`src/rtl/delay_capture.sv`:
```
// Measures the latency from a stimulus change to the first output change of a device under test.
// Each result is queued as a timestamped record in a first-word-fall-through FIFO.
module delay_capture #(
    parameter int TS_W  = 16,
    parameter int DLY_W = 8,
    parameter int DEPTH = 8
) (
    input  logic                      clk,
    input  logic                      rst_n,
    input  logic                      en,
    input  logic                      stim_a,
    input  logic                      stim_b,
    input  logic                      dut_c,
    output logic                      rec_valid,
    input  logic                      rec_ready,
    output logic [2+DLY_W+TS_W-1:0]   rec_data,
    output logic                      busy,
    output logic                      overflow
);

    localparam int REC_W = 2 + DLY_W + TS_W;
    localparam int AW    = $clog2(DEPTH);
    localparam logic [DLY_W-1:0] MAX_WAIT = {DLY_W{1'b1}};
    localparam logic [AW:0]      FULL_CNT = (AW+1)'(DEPTH);

    typedef enum logic [1:0] {
        IDLE    = 2'd0,
        ARMED   = 2'd1,
        MEASURE = 2'd2
    } state_t;

    state_t              state_r, state_s;
    logic [TS_W-1:0]     ts_r;
    logic [1:0]          s_prev_r;
    logic [DLY_W-1:0]    cnt_r;
    logic [DLY_W-1:0]    cnt_inc_s;
    logic [TS_W-1:0]     t_stim_r;
    logic                c_ref_r;
    logic                latch_s;
    logic                push_s;
    logic [REC_W-1:0]    rec_in_s;

    logic [REC_W-1:0]    mem_r [DEPTH];
    logic [AW-1:0]       wr_ptr_r;
    logic [AW-1:0]       rd_ptr_r;
    logic [AW:0]         count_r;
    logic                full_s;
    logic                pop_s;
    logic                wr_s;

    assign cnt_inc_s = cnt_r + {{(DLY_W-1){1'b0}}, 1'b1};

    // Next-state and record-generation logic; an output change wins over the timeout on the last count.
    always_comb begin
        state_s  = state_r;
        latch_s  = 1'b0;
        push_s   = 1'b0;
        rec_in_s = {REC_W{1'b0}};
        case (state_r)
            IDLE: begin
                if (en) begin
                    state_s = ARMED;
                end else begin
                    state_s = IDLE;
                end
            end
            ARMED: begin
                if (!en) begin
                    state_s = IDLE;
                end else if ({stim_a, stim_b} != s_prev_r) begin
                    latch_s = 1'b1;
                    state_s = MEASURE;
                end else begin
                    state_s = ARMED;
                end
            end
            MEASURE: begin
                if (dut_c != c_ref_r) begin
                    push_s   = 1'b1;
                    rec_in_s = {1'b0, dut_c, cnt_inc_s, t_stim_r};
                    state_s  = en ? ARMED : IDLE;
                end else if (cnt_inc_s == MAX_WAIT) begin
                    push_s   = 1'b1;
                    rec_in_s = {1'b1, c_ref_r, MAX_WAIT, t_stim_r};
                    state_s  = en ? ARMED : IDLE;
                end else begin
                    state_s  = MEASURE;
                end
            end
            default: begin
                state_s = IDLE;
            end
        endcase
    end

    // State register.
    always_ff @(posedge clk or negedge rst_n) begin
        if (!rst_n) begin
            state_r <= IDLE;
        end else begin
            state_r <= state_s;
        end
    end

    // Timestamp, previous stimulus and measurement context.
    always_ff @(posedge clk or negedge rst_n) begin
        if (!rst_n) begin
            ts_r     <= {TS_W{1'b0}};
            s_prev_r <= 2'b00;
            cnt_r    <= {DLY_W{1'b0}};
            t_stim_r <= {TS_W{1'b0}};
            c_ref_r  <= 1'b0;
        end else begin
            ts_r     <= ts_r + {{(TS_W-1){1'b0}}, 1'b1};
            s_prev_r <= {stim_a, stim_b};
            if (latch_s) begin
                t_stim_r <= ts_r;
                c_ref_r  <= dut_c;
                cnt_r    <= {DLY_W{1'b0}};
            end else if (state_r == MEASURE) begin
                cnt_r    <= cnt_inc_s;
            end
        end
    end

    // A full FIFO still accepts a push when the head is popped on the same edge.
    assign full_s = (count_r == FULL_CNT);
    assign pop_s  = (count_r != {(AW+1){1'b0}}) && rec_ready;
    assign wr_s   = push_s && (!full_s || pop_s);

    // Record storage; contents are only observed while occupied, so no reset is needed.
    always_ff @(posedge clk) begin
        if (wr_s) begin
            mem_r[wr_ptr_r] <= rec_in_s;
        end
    end

    // FIFO pointers, occupancy and sticky overflow flag.
    always_ff @(posedge clk or negedge rst_n) begin
        if (!rst_n) begin
            wr_ptr_r <= {AW{1'b0}};
            rd_ptr_r <= {AW{1'b0}};
            count_r  <= {(AW+1){1'b0}};
            overflow <= 1'b0;
        end else begin
            if (wr_s) begin
                wr_ptr_r <= wr_ptr_r + {{(AW-1){1'b0}}, 1'b1};
            end
            if (pop_s) begin
                rd_ptr_r <= rd_ptr_r + {{(AW-1){1'b0}}, 1'b1};
            end
            case ({wr_s, pop_s})
                2'b10:   count_r <= count_r + {{AW{1'b0}}, 1'b1};
                2'b01:   count_r <= count_r - {{AW{1'b0}}, 1'b1};
                default: count_r <= count_r;
            endcase
            if (push_s && full_s && !pop_s) begin
                overflow <= 1'b1;
            end
        end
    end

    assign rec_valid = (count_r != {(AW+1){1'b0}});
    assign rec_data  = rec_valid ? mem_r[rd_ptr_r] : {REC_W{1'b0}};
    assign busy      = (state_r == ARMED) || (state_r == MEASURE);

endmodule
```
`config.mk`:
```
export PLATFORM = ihp-sg13g2
export DESIGN_NAME = delay_capture
export DESIGN_NICKNAME = d
export VERILOG_FILES = /design/src/rtl/delay_capture.sv
export SDC_FILE = /design/constraint.sdc
export NUM_CORES = 1
export LEC_CHECK = 0
export BUFFER_PORTS_ARGS = -buffer_cell sg13g2_buf_2
export CORE_MARGIN = 30
export CORE_UTILIZATION = 40
export CTS_CLUSTER_DIAMETER = 80
export DETAILED_ROUTE_END_ITERATION = 8
export SETUP_SLACK_MARGIN = 0.05
export SLEW_MARGIN = 10
export SYNTH_ARGS = -nofsm -noshare
export SYNTH_HDL_FRONTEND = slang
export SYNTH_SLANG_ARGS = --single-unit
```
`constraint.sdc`:
```
create_clock -name clk -period 2 [get_ports clk]
set_input_delay 0.6 -clock clk [delete_from_list [all_inputs] [get_ports clk]]
set_output_delay 0.6 -clock clk [all_outputs]
set_load 0.005 [all_outputs]
```
`ihp-sg13g2_excerpts/config.mk`:
```
# From ihp-sg13g2/config.mk (excerpt)
# The design's config.mk overrides what is set with ?=.
export DONT_USE_CELLS += \
sg13g2_lgcp_1 \
sg13g2_sighold \
sg13g2_slgcp_1 \
sg13g2_dfrbp_2
export CORE_MARGIN ?= 17.5
export PLACE_DENSITY ?= 0.65
export MIN_ROUTING_LAYER    ?= Metal2
export MAX_ROUTING_LAYER    ?= Metal5
```
`ihp-sg13g2_excerpts/tech.lef`:
```
# From ihp-sg13g2/lef/sg13g2_tech.lef (excerpt)
LAYER Metal2
  TYPE ROUTING ;
  DIRECTION VERTICAL ;
  PITCH 0.48 ;
  WIDTH 0.20 ;
END Metal2
LAYER Metal3
  TYPE ROUTING ;
  DIRECTION HORIZONTAL ;
  PITCH 0.42 ;
  WIDTH 0.20 ;
END Metal3
LAYER Metal4
  TYPE ROUTING ;
  DIRECTION VERTICAL ;
  PITCH 0.48 ;
  WIDTH 0.20 ;
END Metal4
LAYER Metal5
  TYPE ROUTING ;
  DIRECTION HORIZONTAL ;
  PITCH 0.42 ;
  WIDTH 0.20 ;
END Metal5
# From ihp-sg13g2/lef/sg13g2_stdcell.lef (excerpt)
SITE CoreSite
  CLASS CORE ;
  SIZE 0.48 BY 3.78 ;
END CoreSite
```
`ihp-sg13g2_excerpts/setRC.tcl`:
```
# From ihp-sg13g2/setRC.tcl (excerpt)
# Resistance in kohm and capacitance in pF, per um of wire. Final timing uses extracted values instead.
set_layer_rc -layer Metal2 -resistance 2.53519E-03 -capacitance 1.69121E-04
set_layer_rc -layer Metal3 -resistance 1.54329E-03 -capacitance 1.82832E-04
set_layer_rc -layer Metal4 -resistance 6.31424E-04 -capacitance 1.66454E-04
set_layer_rc -layer Metal5 -resistance 6.84051E-04 -capacitance 8.57431E-05
set_wire_rc -signal -resistance 2.07259E-03 -capacitance 1.73072E-04
set_wire_rc -clock -resistance 2.48603E-03 -capacitance 1.44812E-04
```
`ihp-sg13g2_excerpts/cells.lib`:
```
/* Excerpt of the cell library that the flow read, with its values unchanged. Cells: for some kinds
   of gate, the type with the most total area after synthesis of the first run. Some cells of the
   worst setup path after synthesis of the first run are included. Delay tables are given for some
   arcs of that path, cut to the rows and columns near its slews and loads. Where several tables fit
   an arc's edges, the slowest sets its delay; tables that set no delay on this path are left out.
   Other cells, attributes and tables are omitted. */
/* ihp-sg13g2/lib/sg13g2_stdcell_typ_1p20V_25C.lib */
library (sg13g2_stdcell_typ_1p20V_25C) {
  delay_model : table_lookup;
  capacitive_load_unit (1,pf);
  leakage_power_unit : "1pW";
  time_unit : "1ns";
  voltage_unit : "1V";
  nom_temperature : 25;
  nom_voltage : 1.2;
  operating_conditions (sg13g2_stdcell_typ_1p20V_25C) {
    process : 1;
    temperature : 25;
    voltage : 1.2;
  }
  lu_table_template (TIMING_DELAY_7x7ds1) {
    variable_1 : input_net_transition;
    variable_2 : total_output_net_capacitance;
  }
  cell (sg13g2_a21oi_1) {
    area : 9.072;
    cell_leakage_power : 114.477;
    pin (Y) {
      direction : "output";
      function : "!((A1*A2)+B1)";
      timing () {
        related_pin : "A2";
        timing_sense : negative_unate;
        timing_type : combinational;
        cell_fall (TIMING_DELAY_7x7ds1) {
          index_1 ("0.0186, 0.0966");
          index_2 ("0.001, 0.0234");
          values ( \
            "0.0437264, 0.138243", \
            "0.0725252, 0.175583" \
          );
        }
      }
    }
    pin (A1) {
      direction : "input";
      capacitance : 0.00301392;
      rise_capacitance : 0.00298592;
      fall_capacitance : 0.00304192;
    }
    pin (A2) {
      direction : "input";
      capacitance : 0.00304949;
      rise_capacitance : 0.00309582;
      fall_capacitance : 0.00300316;
    }
    pin (B1) {
      direction : "input";
      capacitance : 0.00287829;
      rise_capacitance : 0.0029488;
      fall_capacitance : 0.00280779;
    }
  }
  cell (sg13g2_buf_1) {
    area : 7.2576;
    cell_leakage_power : 110.317;
    pin (X) {
      direction : "output";
      function : "A";
      timing () {
        related_pin : "A";
        timing_sense : positive_unate;
        timing_type : combinational;
        cell_rise (TIMING_DELAY_7x7ds1) {
          index_1 ("0.0186, 0.0966, 0.174, 0.3294");
          index_2 ("0.0234, 0.039, 0.0648, 0.108, 0.18");
          values ( \
            "0.115315, 0.158891, 0.230819, 0.350969, 0.551218", \
            "0.149228, 0.192875, 0.26469, 0.385024, 0.585176", \
            "0.170779, 0.214343, 0.286279, 0.406452, 0.606907", \
            "0.202704, 0.246186, 0.317797, 0.437829, 0.63809" \
          );
        }
      }
    }
    pin (A) {
      direction : "input";
      capacitance : 0.00226339;
      rise_capacitance : 0.00229273;
      fall_capacitance : 0.00223405;
    }
  }
  cell (sg13g2_dfrbpq_1) {
    area : 48.9888;
    cell_leakage_power : 510.516;
    pin (Q) {
      direction : "output";
      function : "IQ";
      timing () {
        related_pin : "CLK";
        timing_sense : non_unate;
        timing_type : rising_edge;
        cell_rise (TIMING_DELAY_7x7ds1) {
          index_1 ("0.0186, 0.0966");
          index_2 ("0.001, 0.0234, 0.039");
          values ( \
            "0.156312, 0.221556, 0.264872", \
            "0.193883, 0.259702, 0.303134" \
          );
        }
      }
    }
    pin (CLK) {
      direction : "input";
      capacitance : 0.00276968;
      rise_capacitance : 0.00296935;
      fall_capacitance : 0.00253673;
    }
    pin (D) {
      direction : "input";
      capacitance : 0.00141962;
      rise_capacitance : 0.00140953;
      fall_capacitance : 0.00142972;
    }
    pin (RESET_B) {
      direction : "input";
      capacitance : 0.00508666;
      rise_capacitance : 0.00509659;
      fall_capacitance : 0.00507838;
    }
    ff (IQ,IQN) {
      clear : "RESET_B'";
      clocked_on : "CLK";
      next_state : "D";
    }
  }
  cell (sg13g2_mux2_1) {
    area : 18.144;
    cell_leakage_power : 246.339;
    pin (X) {
      direction : "output";
      function : "(!S*A0)+(S*A1)";
    }
    pin (A0) {
      direction : "input";
      capacitance : 0.00278055;
      rise_capacitance : 0.00282301;
      fall_capacitance : 0.00273808;
    }
    pin (A1) {
      direction : "input";
      capacitance : 0.00288461;
      rise_capacitance : 0.0029269;
      fall_capacitance : 0.00284232;
    }
    pin (S) {
      direction : "input";
      capacitance : 0.00505031;
      rise_capacitance : 0.00509659;
      fall_capacitance : 0.00500403;
    }
  }
  cell (sg13g2_mux4_1) {
    area : 38.1024;
    pin (X) {
      direction : "output";
      function : "(A0*(!S0*!S1))+(A1*(S0*!S1))+(A2*(!S0*S1))+(A3*(S0*S1))";
      timing () {
        related_pin : "S0";
        timing_sense : negative_unate;
        timing_type : combinational;
        when : "(A2 * !A3 * S1)";
        cell_fall (TIMING_DELAY_7x7ds1) {
          index_1 ("0.3294, 0.6408");
          index_2 ("0.001, 0.0234");
          values ( \
            "0.296848, 0.377372", \
            "0.352369, 0.433161" \
          );
        }
      }
    }
    pin (A0) {
      direction : "input";
      capacitance : 0.0027824;
      rise_capacitance : 0.00282588;
      fall_capacitance : 0.00273892;
    }
    pin (A1) {
      direction : "input";
      capacitance : 0.00275974;
      rise_capacitance : 0.00280055;
      fall_capacitance : 0.00271894;
    }
    pin (A2) {
      direction : "input";
      capacitance : 0.00278105;
      rise_capacitance : 0.0028228;
      fall_capacitance : 0.0027393;
    }
    pin (A3) {
      direction : "input";
      capacitance : 0.00284281;
      rise_capacitance : 0.00288339;
      fall_capacitance : 0.00280222;
    }
    pin (S0) {
      direction : "input";
      capacitance : 0.00824878;
      rise_capacitance : 0.00983066;
      fall_capacitance : 0.0066669;
    }
    pin (S1) {
      direction : "input";
      capacitance : 0.00501805;
      rise_capacitance : 0.0050733;
      fall_capacitance : 0.0049628;
    }
  }
  cell (sg13g2_nand2b_1) {
    area : 9.072;
    pin (Y) {
      direction : "output";
      function : "!(!A_N*B)";
      timing () {
        related_pin : "B";
        timing_sense : negative_unate;
        timing_type : combinational;
        cell_rise (TIMING_DELAY_7x7ds1) {
          index_1 ("0.0186, 0.0966");
          index_2 ("0.001, 0.0234");
          values ( \
            "0.0261567, 0.0904872", \
            "0.0523392, 0.133828" \
          );
        }
      }
    }
    pin (A_N) {
      direction : "input";
      capacitance : 0.00224218;
      rise_capacitance : 0.0022721;
      fall_capacitance : 0.00221226;
    }
    pin (B) {
      direction : "input";
      capacitance : 0.00302537;
      rise_capacitance : 0.00314371;
      fall_capacitance : 0.00290704;
    }
  }
}
```
---- After elaboration in Yosys (flattened, before gate mapping) ----
Memory sizes are Yosys's and may differ from the RTL's.
Index checks and enable logic that the tools add are counted.
operators by class
  $add $sub $neg .......................... 6
  equal/unequal tests ..................... 8
  muxes and demuxes ....................... 21
  reduce and logical (&&, ||, !) cells .... 12
operators by type and width
  operator                                           number
  2-to-1 mux 26 bit                                  4
  adder 16 x 1 -> 16 bit (second input constant)     1
  2-to-1 mux 8 bit                                   2
  2-to-1 mux 1 bit                                   9
  adder 8 x 1 -> 8 bit (second input constant)       1
  == test 8 bit (second input constant)              1
  2-to-1 mux 2 bit                                   4
  case mux 4 bit (2 select lines)                    1
  adder 3 x 1 -> 3 bit (second input constant)       2
  case mux 2 bit (3 select lines)                    1
  adder 4 x 1 -> 4 bit (second input constant)       1
  == test 2 x 1 -> 1 bit (second input constant)     2
  == test 2 bit (second input constant)              2
  == test 4 bit (second input constant)              1
  logical AND 1 bit                                  4
  nonzero test 2 bit                                 2
  nonzero test 4 bit                                 1
  subtractor 4 x 1 -> 4 bit (second input constant)  1
  zero test 1 bit                                    2
  zero test 2 bit                                    1
  logical OR 1 bit                                   2
  inequality test 2 bit                              1
  inequality test 1 bit                              1
storage, ports and cells
  register bits after elaboration ......... 56
  bits in writable memories ............... 208
  input bits .............................. 7
  output and inout port bits .............. 29
  word-level logic and storage cells ...... 58
  memories ................................ 1
memory list
  name   depth  bits a word  rd ports  clocked after memory_dff  write ports  line  RTL
  mem_r  8      26           1         0                         1            43    logic [REC_W-1:0] mem_r [DEPTH];

---- Logic depth before layout (Yosys ltp) ----
Gate-level depths: netlist of the first run.
  depth after elaboration ................. 8
  mapped depth ............................ 11
  gate-level depth less buffers ........... 5

---- Worst setup path after synthesis of the first run ----
OpenSTA, ideal clock, no wires.
  path kind ............................... register -> output
  start point ............................. register rd_ptr_r[0]
  end point ............................... output rec_data[10]
  data arrival time ....................... 1.193 ns
  data required time ...................... 1.400 ns
  setup slack ............................. 0.207 ns
  cell stages (with the launch flop) ...... 6
  path through ............................ dfrbpq_1 > buf_1 > buf_1 > mux4_1 > nand2b_1 > a21oi_1
on the way
  longest elaborated chain between the ends .. 2
ends and longest elaborated chain
  element                   line  RTL
  from (decl)               45    logic [AW-1:0] rd_ptr_r;
  from (signal assigned)    142   rd_ptr_r <= {AW{1'b0}};
  from (signal assigned)    150   rd_ptr_r <= rd_ptr_r + {{(AW-1){1'b0}}, 1'b1};
  memory read (8 x 26 bit)  n/a
  2-to-1 mux 26 bit         164   assign rec_data = rec_valid ? mem_r[rd_ptr_r] : {REC_W{1'b0}};
  to (decl)                 16    output logic [2+DLY_W+TS_W-1:0] rec_data,
No other way between the ends.

---- Worst setup path in the final report of the first run ----
  start point ............................. register rd_ptr_r[0]
  end point ............................... output rec_data[3]
The elaborated chain is that of the path after synthesis.

---- Use of the excerpt's cells after synthesis of the first run ----
instances and area
  cell              number  area (um^2)
  dfrbpq_1          264     12933.0
  mux2_1            225     4082.4
  mux4_1            52      1981.3
  buf_1             58      420.9
  a21oi_1           45      408.2
  nand2b_1          31      281.2
  other types (22)  222     2311.5
  total             897     22418.7

---- Worst setup path after synthesis of the first run, arc by arc ----
OpenSTA, ideal clock, no wires.
launch
  path kind ............................... register -> output
  launch clock arrival .................... 0.0000 ns
arc by arc
  cell      timing arc  transitions  input transition (ns)  load (pF)  arc delay (ns)
  dfrbpq_1  CLK->Q      rise->rise   0.0000                 0.0023     0.1511
  buf_1     A->X        rise->rise   0.0221                 0.0606     0.2207
  buf_1     A->X        rise->rise   0.2539                 0.0983     0.3956
  mux4_1    S0->X       rise->fall   0.4064                 0.0029     0.3174
  nand2b_1  B->Y        fall->rise   0.0463                 0.0031     0.0420
  a21oi_1   A2->Y       rise->fall   0.0327                 0.0050     0.0661
end of the path
  data arrival time ....................... 1.1930 ns
  data required time ...................... 1.4000 ns
  setup slack ............................. 0.2070 ns

==> flow_summary.ini, run 1 <==
[critical_path]
crit_fanout = 8
cp_cell_sequence = buf_8, buf_4, mux4_1, nand2b_1, a21oi_1, buf_2
critical-path-slowest-cell = mux4_1
cpPeakStageDelay_ns = 0.25
cp_data_required_time_ns = 1.40
startpoint_type = flip-flop
cpLargestDelayFamily = buffers and inverters
path_buf_inv = 3
worstPathArrival_ns = 1.28
worstSetupEndpointType = output pin
path_class = reg2out

[placement]
hpwlAfterDp_mm = 26.10
gp_congestion = 0.4789
io_buffer_count = 35
pre_cts_ws_ns = 0.05172

[timing]
worst_slack_ns = 0.1186
fmax_mhz = 531.5
rsz0062_at_grt = true
fin_crit_ns = 1.881
skew_ns = 0.01195
final-hold-violation-count = 0
setup_viol_count_final = 0
drv_fanout = 0
drv_slew = 0
relSlewSlack = 0.8551
tightest_slew_ns = 0.3634
period_share = 0.9407
tns_ns = 0

[pwr]
vdd_drop_max_uv = 7016
p_per_area_mw_per_mm2 = 588.6
leakagePower_nw = 1977

[global_route]
grt_pass1_vias = 7819
grt_pass1_wl_mm = 55.53
grtUsageTotal = 0.05334
antenna_found_initial = 0
grt_max_degree = 9
gr-total-overflow = 0

[logic_synthesis]
yosys.area.top_type = dfrbpq_1
ys_seq_area_frac = 0.5769
synth_area_leaders = dfrbpq_1, mux2_1, mux4_1, buf_1, a21oi_1
yosys.area_share.simple = 0.06110
synth.distinct_cells = 28
post_synth_xor_area_fraction = 0.02072
synth_compound_area_frac = 0.02832
netlist_area_mm2 = 0.02242
synth_top_area_frac = 0.5769
synthTopCellsByCount = dfrbpq_1, mux2_1, buf_1, mux4_1, a21oi_1
synthMuxAreaShare = 0.2705
synth_flop_cell = dfrbpq_1
ys_ff_latch = 264
synth_comb_area_leader = multiplexers
synth_warnings = 1
synth_area_per_cell_um2 = 24.99
netlist_instances = 897
synth_most_common_cell = dfrbpq_1

[route]
wire_per_inst_um = 29.88
viasPerCell = 5.830
drcViolationCount = 0
drtIter0Drc = 275
first_pass_iters = 4
routed_wl_mm = 36.10
postRouteAntennaNets = 0
via_count = 7043

[die]
core_area_mm2 = 0.05535
row_count = 62
nWellTaps = 0
die_width_um = 296.7
start_util = 0.4051
dieArea_mm2 = 0.08805
die_h_um = 296.7
ioPinCount = 36

[clock_network]
clock_path_buffers = 3
cts-root-buf = buf_8
cts_tree = built
insertion_delay_ns = 0.31
cts_buffers = 42
path_clk_slew_ns = 0.02
numClockSinks = 264
holdBufCountCts = 0
htreeDepth = 3

[cells_and_area]
num-fill-cells = 3004
multiInputGateArea_mm2 = 0.008542
final_layout_size_suffix_gt1_frac = 0.1258
ff_latch_area_mm2 = 0.01293
fin_nets = 1210
num_antenna_cells = 0
syn2layout_area_growth_pct = 18.87

[min_path]
hp-class = reg2reg

[status]
status = finished, final reports clean

[flow_run]
maxCapViolations = 0
-- through the flow --
step / util / cells / power [mW] / cell area [µm²] / hold WS (ns)
4_1_cts: 0.4798 / 1208 / 15.67 / 26560 / 0.2838
2_1_floorplan: - / 1104 / 10.21 / 23920 / 0.2603
6_report: 0.4815 / 1208 / 15.68 / 26650 / 0.2781
3_3_place_gp: 0.4421 / 1158 / 10.80 / 24470 / 0.2705
5_1_grt: 0.4815 / 1208 / 16.15 / 26650 / 0.3018
3_5_place_dp: 0.4421 / 1158 / 10.82 / 24470 / 0.2743
-- routing by layer --
| metal | global-route usage | wire (µm) | part of all wire |
|---|---|---|---|
| Metal2 | 0.1272 | 19350 | 0.54 |
| Metal3 | 0.08967 | 16420 | 0.45 |
| Metal4 | 0 | 330 | 0.0091 |
| Metal5 | 0 | 0 | 0 |
-- worst reg2reg max path: stages, from the launching register on --
cell and delay [ns]:
dfrbpq_1 0.27, and4_2 0.24, nand4_1 0.16, a221oi_1 0.22
buf_2 0.15, nand4_1 0.19, buf_2 0.17, buf_2 0.16
mux2_1 0.16
-- registers in the layout, indices dropped and copies added, names as in the netlist --
signal and flops:
c_ref_r 1, cnt_r 8, count_r 4, mem_r 208, overflow 1, rd_ptr_r 3, s_prev_r 2, state_r 2
t_stim_r 16, ts_r 16, wr_ptr_r 3
-- timing repair --
item	in CTS	in global routing
resized for setup	13	20
pin swaps	1	2
setup endpoints to repair	27	76
setup buffers	1	0
-- where the power goes --
group	total [mW]	switching, mW	internal (mW)
combinational	2.98	1.15	1.83
clock	4.80	1.58	3.22
sequential	7.90	0.215	7.68
total	15.7	2.95	12.7
-- layout by cell type (no fill, tap or decap), drive strengths merged --
cell / synthesis / layout
nand2: 41 / 41
mux4: 52 / 52
nor2b: 7 / 7
nand3: 15 / 15
a21oi: 45 / 45
nand4: 10 / 10
xnor2: 21 / 21
buf: 88 / 192
o21ai: 10 / 10
and4: 5 / 5
a221oi: 6 / 6
nor4: 1 / 1
inv: 13 / 13
and3: 1 / 1
nor3: 4 / 4
mux2: 225 / 225
dfrbpq: 264 / 264
nor2: 18 / 18
tiehi: 1 / 208
and2: 24 / 24
xor2: 11 / 11
a21o: 3 / 3
nand2b: 31 / 31
a22oi: 1 / 1
-- worst paths after layout --
| path | from | to | slack [ns] | cells after the start |
|---|---|---|---|---|
| max | rd_ptr_r[0] | rec_data[3] | 0.12 | 6 |
| min | ts_r[15] | ts_r[15] | 0.28 | 1 |
| max reg2reg | cnt_r[2] | mem_r[7][25] | 0.15 | 8 |
| min reg2reg | ts_r[15] | ts_r[15] | 0.28 | 1 |
| max in group asynchronous | rst_n | ts_r[13] | 0.97 | 3 |
| min in group asynchronous | rst_n | cnt_r[5] | 0.55 | 1 |
-- cells by family after synthesis --
kind of cell | Yosys count
AOI/OAI and AO/OA | 65
xor gates and xnor gates | 32
buffers and inverters | 101
DFF | 264
muxes | 277
other | 1
and+or+nand+nor | 157
-- final cells by class --
| type | instances | area share |
|---|---|---|
| tie cells | 208 | 0.05665 |
| inverters | 13 | 0.002655 |
| repair buffers | 143 | 0.05876 |
| flip-flops and latches | 264 | 0.4853 |
| multi-input cells | 531 | 0.3206 |
| clock buffers | 49 | 0.07605 |
(Power assumes the default switching activity.)
==> run 2, diff against run 1 <==
Settings changed: CORE_UTILIZATION 40 to 35.
==> run 2 against run 1 <==
Against the previous run: via count rose by 1.6%; largest power group unchanged; register-to-register slack improved by 0.03 ns; final area rose by 0.43%; routed wire length rose by 2.4%; largest cell class unchanged; count of clock-buffer cells in the layout did not move; clock power rose by 0.8%; combinational power rose by 3%; hold slack improved by 0.0079 ns; flip-flop and latch count did not move; critical path type unchanged; sequential power barely moved.
==> flow_summary.ini, run 2 (same netlist as run 1, synthesis figures left out) <==
[status]
status = finished, final reports clean

[route]
wire_per_inst_um = 30.35
viasPerCell = 5.877
first_pass_iters = 4
via_count = 7158
drtIter0Drc = 226
drcViolationCount = 0
postRouteAntennaNets = 0
routed_wl_mm = 36.97

[die]
row_count = 66
die_width_um = 313.1
ioPinCount = 36
core_area_mm2 = 0.06299
dieArea_mm2 = 0.09802
start_util = 0.3559
die_h_um = 313.1
nWellTaps = 0

[clock_network]
clock_path_buffers = 3
cts-root-buf = buf_8
insertion_delay_ns = 0.31
path_clk_slew_ns = 0.03
cts_tree = built
numClockSinks = 264
htreeDepth = 3
cts_buffers = 43

[pwr]
p_per_area_mw_per_mm2 = 590.5
leakagePower_nw = 2448
power.total_mw = 15.80
vdd_drop_max_uv = 4955

[critical_path]
cp_data_required_time_ns = 1.40
worstSetupEndpointType = output pin
crit_fanout = 5
worstPathArrival_ns = 1.25
startpoint_type = flip-flop
path_class = reg2out

[timing]
period_share = 0.9242
hold_slack_ns = 0.2859
drv_slew = 0
drv_fanout = 0
fmax_mhz = 541.0
worst_slack_ns = 0.1517
fin_crit_ns = 1.848
skew_ns = 0.008727
tns_ns = 0
tightest_slew_ns = 0.4134
setup_viol_count_final = 0
final-hold-violation-count = 0
rsz0062_at_grt = true
relSlewSlack = 0.8351

[global_route]
grtUsageTotal = 0.04911
grt_pass1_wl_mm = 56.71
grt_max_degree = 9
gr-total-overflow = 0
grt_pass1_vias = 8044
antenna_found_initial = 0

[cells_and_area]
top_register = mem_r
final_layout_size_suffix_gt1_frac = 0.1305
syn2layout_area_growth_pct = 19.38
num_antenna_cells = 0
fin_nets = 1219
postLayoutCellArea_mm2 = 0.02676
layout_commonest_cell = dfrbpq_1
layoutNonFillerInstCount = 1218
fin_util = 0.4249
largest_reg_flops = 208
final_cell_mix = dfrbpq_1, mux2_1, tiehi
largestRegisters = mem_r x208, t_stim_r x16, ts_r x16

[min_path]
hp-class = reg2reg

[placement]
dpl_cell_area_mm2 = 0.02451
hpwlAfterDp_mm = 27.13
dp_cells = 1163
gp_congestion = 0.4724
pre_cts_ws_ns = 0.05805
io_buffer_count = 35

[flow_run]
maxCapViolations = 0
-- run 2: cell types whose count changed in the layout (fill, tap and decap cells not counted) --
cell and change:
buf_1 +7, a21oi_1 -2, a21oi_2 +2, buf_4 -2, buf_8 +2, dfrbpq_1 -2, dfrbpq_2 +2, inv_4 +2
buf_2 +1
-- run 2: cell type report --
class | instances | area (µm²)
clock inverter | 2 | 21.77
inverter | 13 | 70.76
fill | 3601 | 36230
timing repair buffer | 151 | 1644
sequential | 264 | 12940
multi-input combinational | 531 | 8553
clock buffer | 49 | 2027
tie | 208 | 1510
-- run 2: timing repair --
item	in CTS	in global routing
hold buffers	0	0
resized for setup	11	23
pin swaps	1	2
endpoints found under the setup margin	26	58
setup buffers	0	4
-- run 2: report_power, final --
group          internal (mW)  switching (mW)
logic                   1.91            1.16
clock network           3.23            1.61
registers               7.69           0.212
-- run 2: per-layer routing --
layer | wire, µm | vias to the layer above | global-route usage | part of all wire
Metal4 | 212 | 0 | 0 | 0.0057
Metal3 | 16940 | 47 | 0.08257 | 0.46
Metal1 | - | 3883 | - | -
Metal2 | 19810 | 3228 | 0.1172 | 0.54
Metal5 | 0 | - | 0 | 0
-- run 2: worst paths after layout --
kind                             startpoint  cells past startpoint  slack (ns)            to
worst min-delay path               ts_r[15]                      1        0.29      ts_r[15]
min in group asynchronous             rst_n                      2        0.67       ts_r[0]
worst max register to register     cnt_r[2]                      8        0.18  mem_r[5][12]
worst min register to register     ts_r[15]                      1        0.29      ts_r[15]
max in group asynchronous             rst_n                      3        1.03   t_stim_r[9]
worst max-delay path            rd_ptr_r[0]                      6        0.15   rec_data[6]
-- run 2: critical path, stage by stage (launching register included) --
cell and delay, ns:
dfrbpq_2 0.22, buf_8 0.10, buf_4 0.13, mux4_1 0.24, nand2_1 0.05, a21oi_1 0.10, buf_2 0.11
==> run 3, diff against run 2 <==
Settings changed: GPL_TIMING_DRIVEN from default to 0.
==> run 3 against run 2 <==
Against the previous run: clock skew increased by 0.00083 ns; setup slack worse by 0.036 ns; final area up 4.2%; global-route usage grew 0.35 points; sequential share of layout area down 1.9 points; register-to-register slack got worse by 0.05 ns; fmax down 1.9%; largest power group unchanged; hold slack worse by 0.0057 ns; die area did not move; critical endpoint is now rec_data[2].
==> flow_summary.ini, run 3 (same netlist as run 1, synthesis figures left out) <==
[cells_and_area]
final_cell_mix = dfrbpq_1, mux2_1, tiehi
syn2layout_area_growth_pct = 24.34
fin_nets = 1268
layout_commonest_cell = dfrbpq_1
multiInputGateArea_mm2 = 0.008617
largest_reg_flops = 208
num-fill-cells = 3546
fin_util = 0.4426
ff_latch_area_mm2 = 0.01294
top_register = mem_r
largestRegisters = mem_r x208, t_stim_r x16, ts_r x16
final_layout_size_suffix_gt1_frac = 0.1506
num_antenna_cells = 0

[clock_network]
htreeDepth = 3
cts_buffers = 43
path_clk_slew_ns = 0.03
insertion_delay_ns = 0.31
cts_tree = built
clock_path_buffers = 3
holdBufCountCts = 0
numClockSinks = 264
cts-root-buf = buf_8

[route]
drcViolationCount = 0
routed_wl_mm = 40.07
wire_per_inst_um = 31.60
via_count = 7427
viasPerCell = 5.857
drtIter0Drc = 269
postRouteAntennaNets = 0
first_pass_iters = 4

[die]
core_area_mm2 = 0.06299
nWellTaps = 0
dieArea_mm2 = 0.09802
start_util = 0.3559
die_width_um = 313.1
ioPinCount = 36
die_h_um = 313.1
row_count = 66

[global_route]
gr-total-overflow = 0
grtUsageTotal = 0.05262
grt_pass1_wl_mm = 59.49
grt_pass1_vias = 8067
antenna_found_initial = 0
grt_max_degree = 9

[timing]
tns_ns = 0
worst_slack_ns = 0.1160
final-hold-violation-count = 0
rsz0062_at_grt = true
fmax_mhz = 530.8
period_share = 0.9420
fin_crit_ns = 1.884
drv_fanout = 0
relSlewSlack = 0.8034
skew_ns = 0.009558
tightest_slew_ns = 0.4930
drv_slew = 0
setup_viol_count_final = 0

[min_path]
hp-class = reg2reg

[pwr]
vdd_drop_max_uv = 10230
power.total_mw = 16.60
p_per_area_mw_per_mm2 = 595.7
seqPwrFrac = 0.473
power_frac_clock = 0.295
switching_power_mw = 3.241
intPower_mw = 13.36
combPwrFrac = 0.232
leakagePower_nw = 2405
switching_share = 0.1952

[critical_path]
cpPeakStageDelay_ns = 0.27
startpoint_type = flip-flop
cp_data_required_time_ns = 1.40
cp_cell_sequence = buf_8, buf_1, mux4_1, nand2b_1, a21oi_2, buf_2
worstSetupEndpointType = output pin
path_class = reg2out
critical-path-slowest-cell = mux4_1
worstPathArrival_ns = 1.28
crit_fanout = 6

[placement]
gp_congestion = 0.4726
hpwlAfterDp_mm = 29.77
pre_cts_ws_ns = -0.6865
io_buffer_count = 34

[status]
status = finished, final reports clean

[flow_run]
maxCapViolations = 0
[run 3: area by class of cell]
type	count	area share
Sequential cell	264	0.4642
Clock inverter	2	0.0003905
Tie cell	208	0.05415
Inverter	13	0.002538
Buffer	80	0.03847
Clock buffer	50	0.07433
Multi-Input combinational cell	531	0.3091
Timing Repair Buffer	120	0.05682
[run 3: worst paths after layout]
kind                       depth (start not counted)  slack (ns)         from      endpoint
max                                                6        0.12  rd_ptr_r[0]   rec_data[2]
min                                                1        0.28     ts_r[15]      ts_r[15]
max reg2reg                                       13        0.13     cnt_r[2]  mem_r[1][23]
min reg2reg                                        1        0.28     ts_r[15]      ts_r[15]
max in group asynchronous                          4        0.61        rst_n    state_r[0]
min in group asynchronous                          2        0.70        rst_n   rd_ptr_r[2]
[run 3: power by group through the flow]
stage	clock, mW	combinational, mW	sequential (mW)
3_3_place_gp	0	2.99	7.85
5_1_grt	5.13	4.07	7.88
3_5_place_dp	0	3.16	7.85
6_report	4.90	3.85	7.85
4_1_cts	4.95	3.56	7.84
2_1_floorplan	0	2.39	7.82
[run 3: per-stage QoR]
step,hold WS [ns],std cells,cell area [µm²]
2_1_floorplan,0.2603,1104,23920
3_3_place_gp,0.2748,1138,24230
3_5_place_dp,0.2769,1194,24640
4_1_cts,0.2843,1247,27240
5_1_grt,0.2923,1268,27880
6_report,0.2802,1268,27880
[run 3: what timing repair did]
item	in CTS	in global routing
resized for setup	110	46
setup endpoints to repair	159	185
hold endpoints to repair	0	0
cloned	0	0
pin swaps	5	6
setup buffers	6	24
[run 3: per-layer routing]
metal	global-route usage	vias up	routed length (µm)
Metal5	0	-	0
Metal2	0.1279	3359	21840
Metal4	0	0	354
Metal1	-	3994	-
Metal3	0.08659	74	17880
[run 3: worst max-delay path, delay by kind of cell (launching register included)]
family / cells / cell delay, ns
buffers and inverters: 3 / 0.36
muxes: 1 / 0.27
DFF: 1 / 0.19
and+or+nand+nor: 1 / 0.07
AOI/OAI and AO/OA: 1 / 0.09
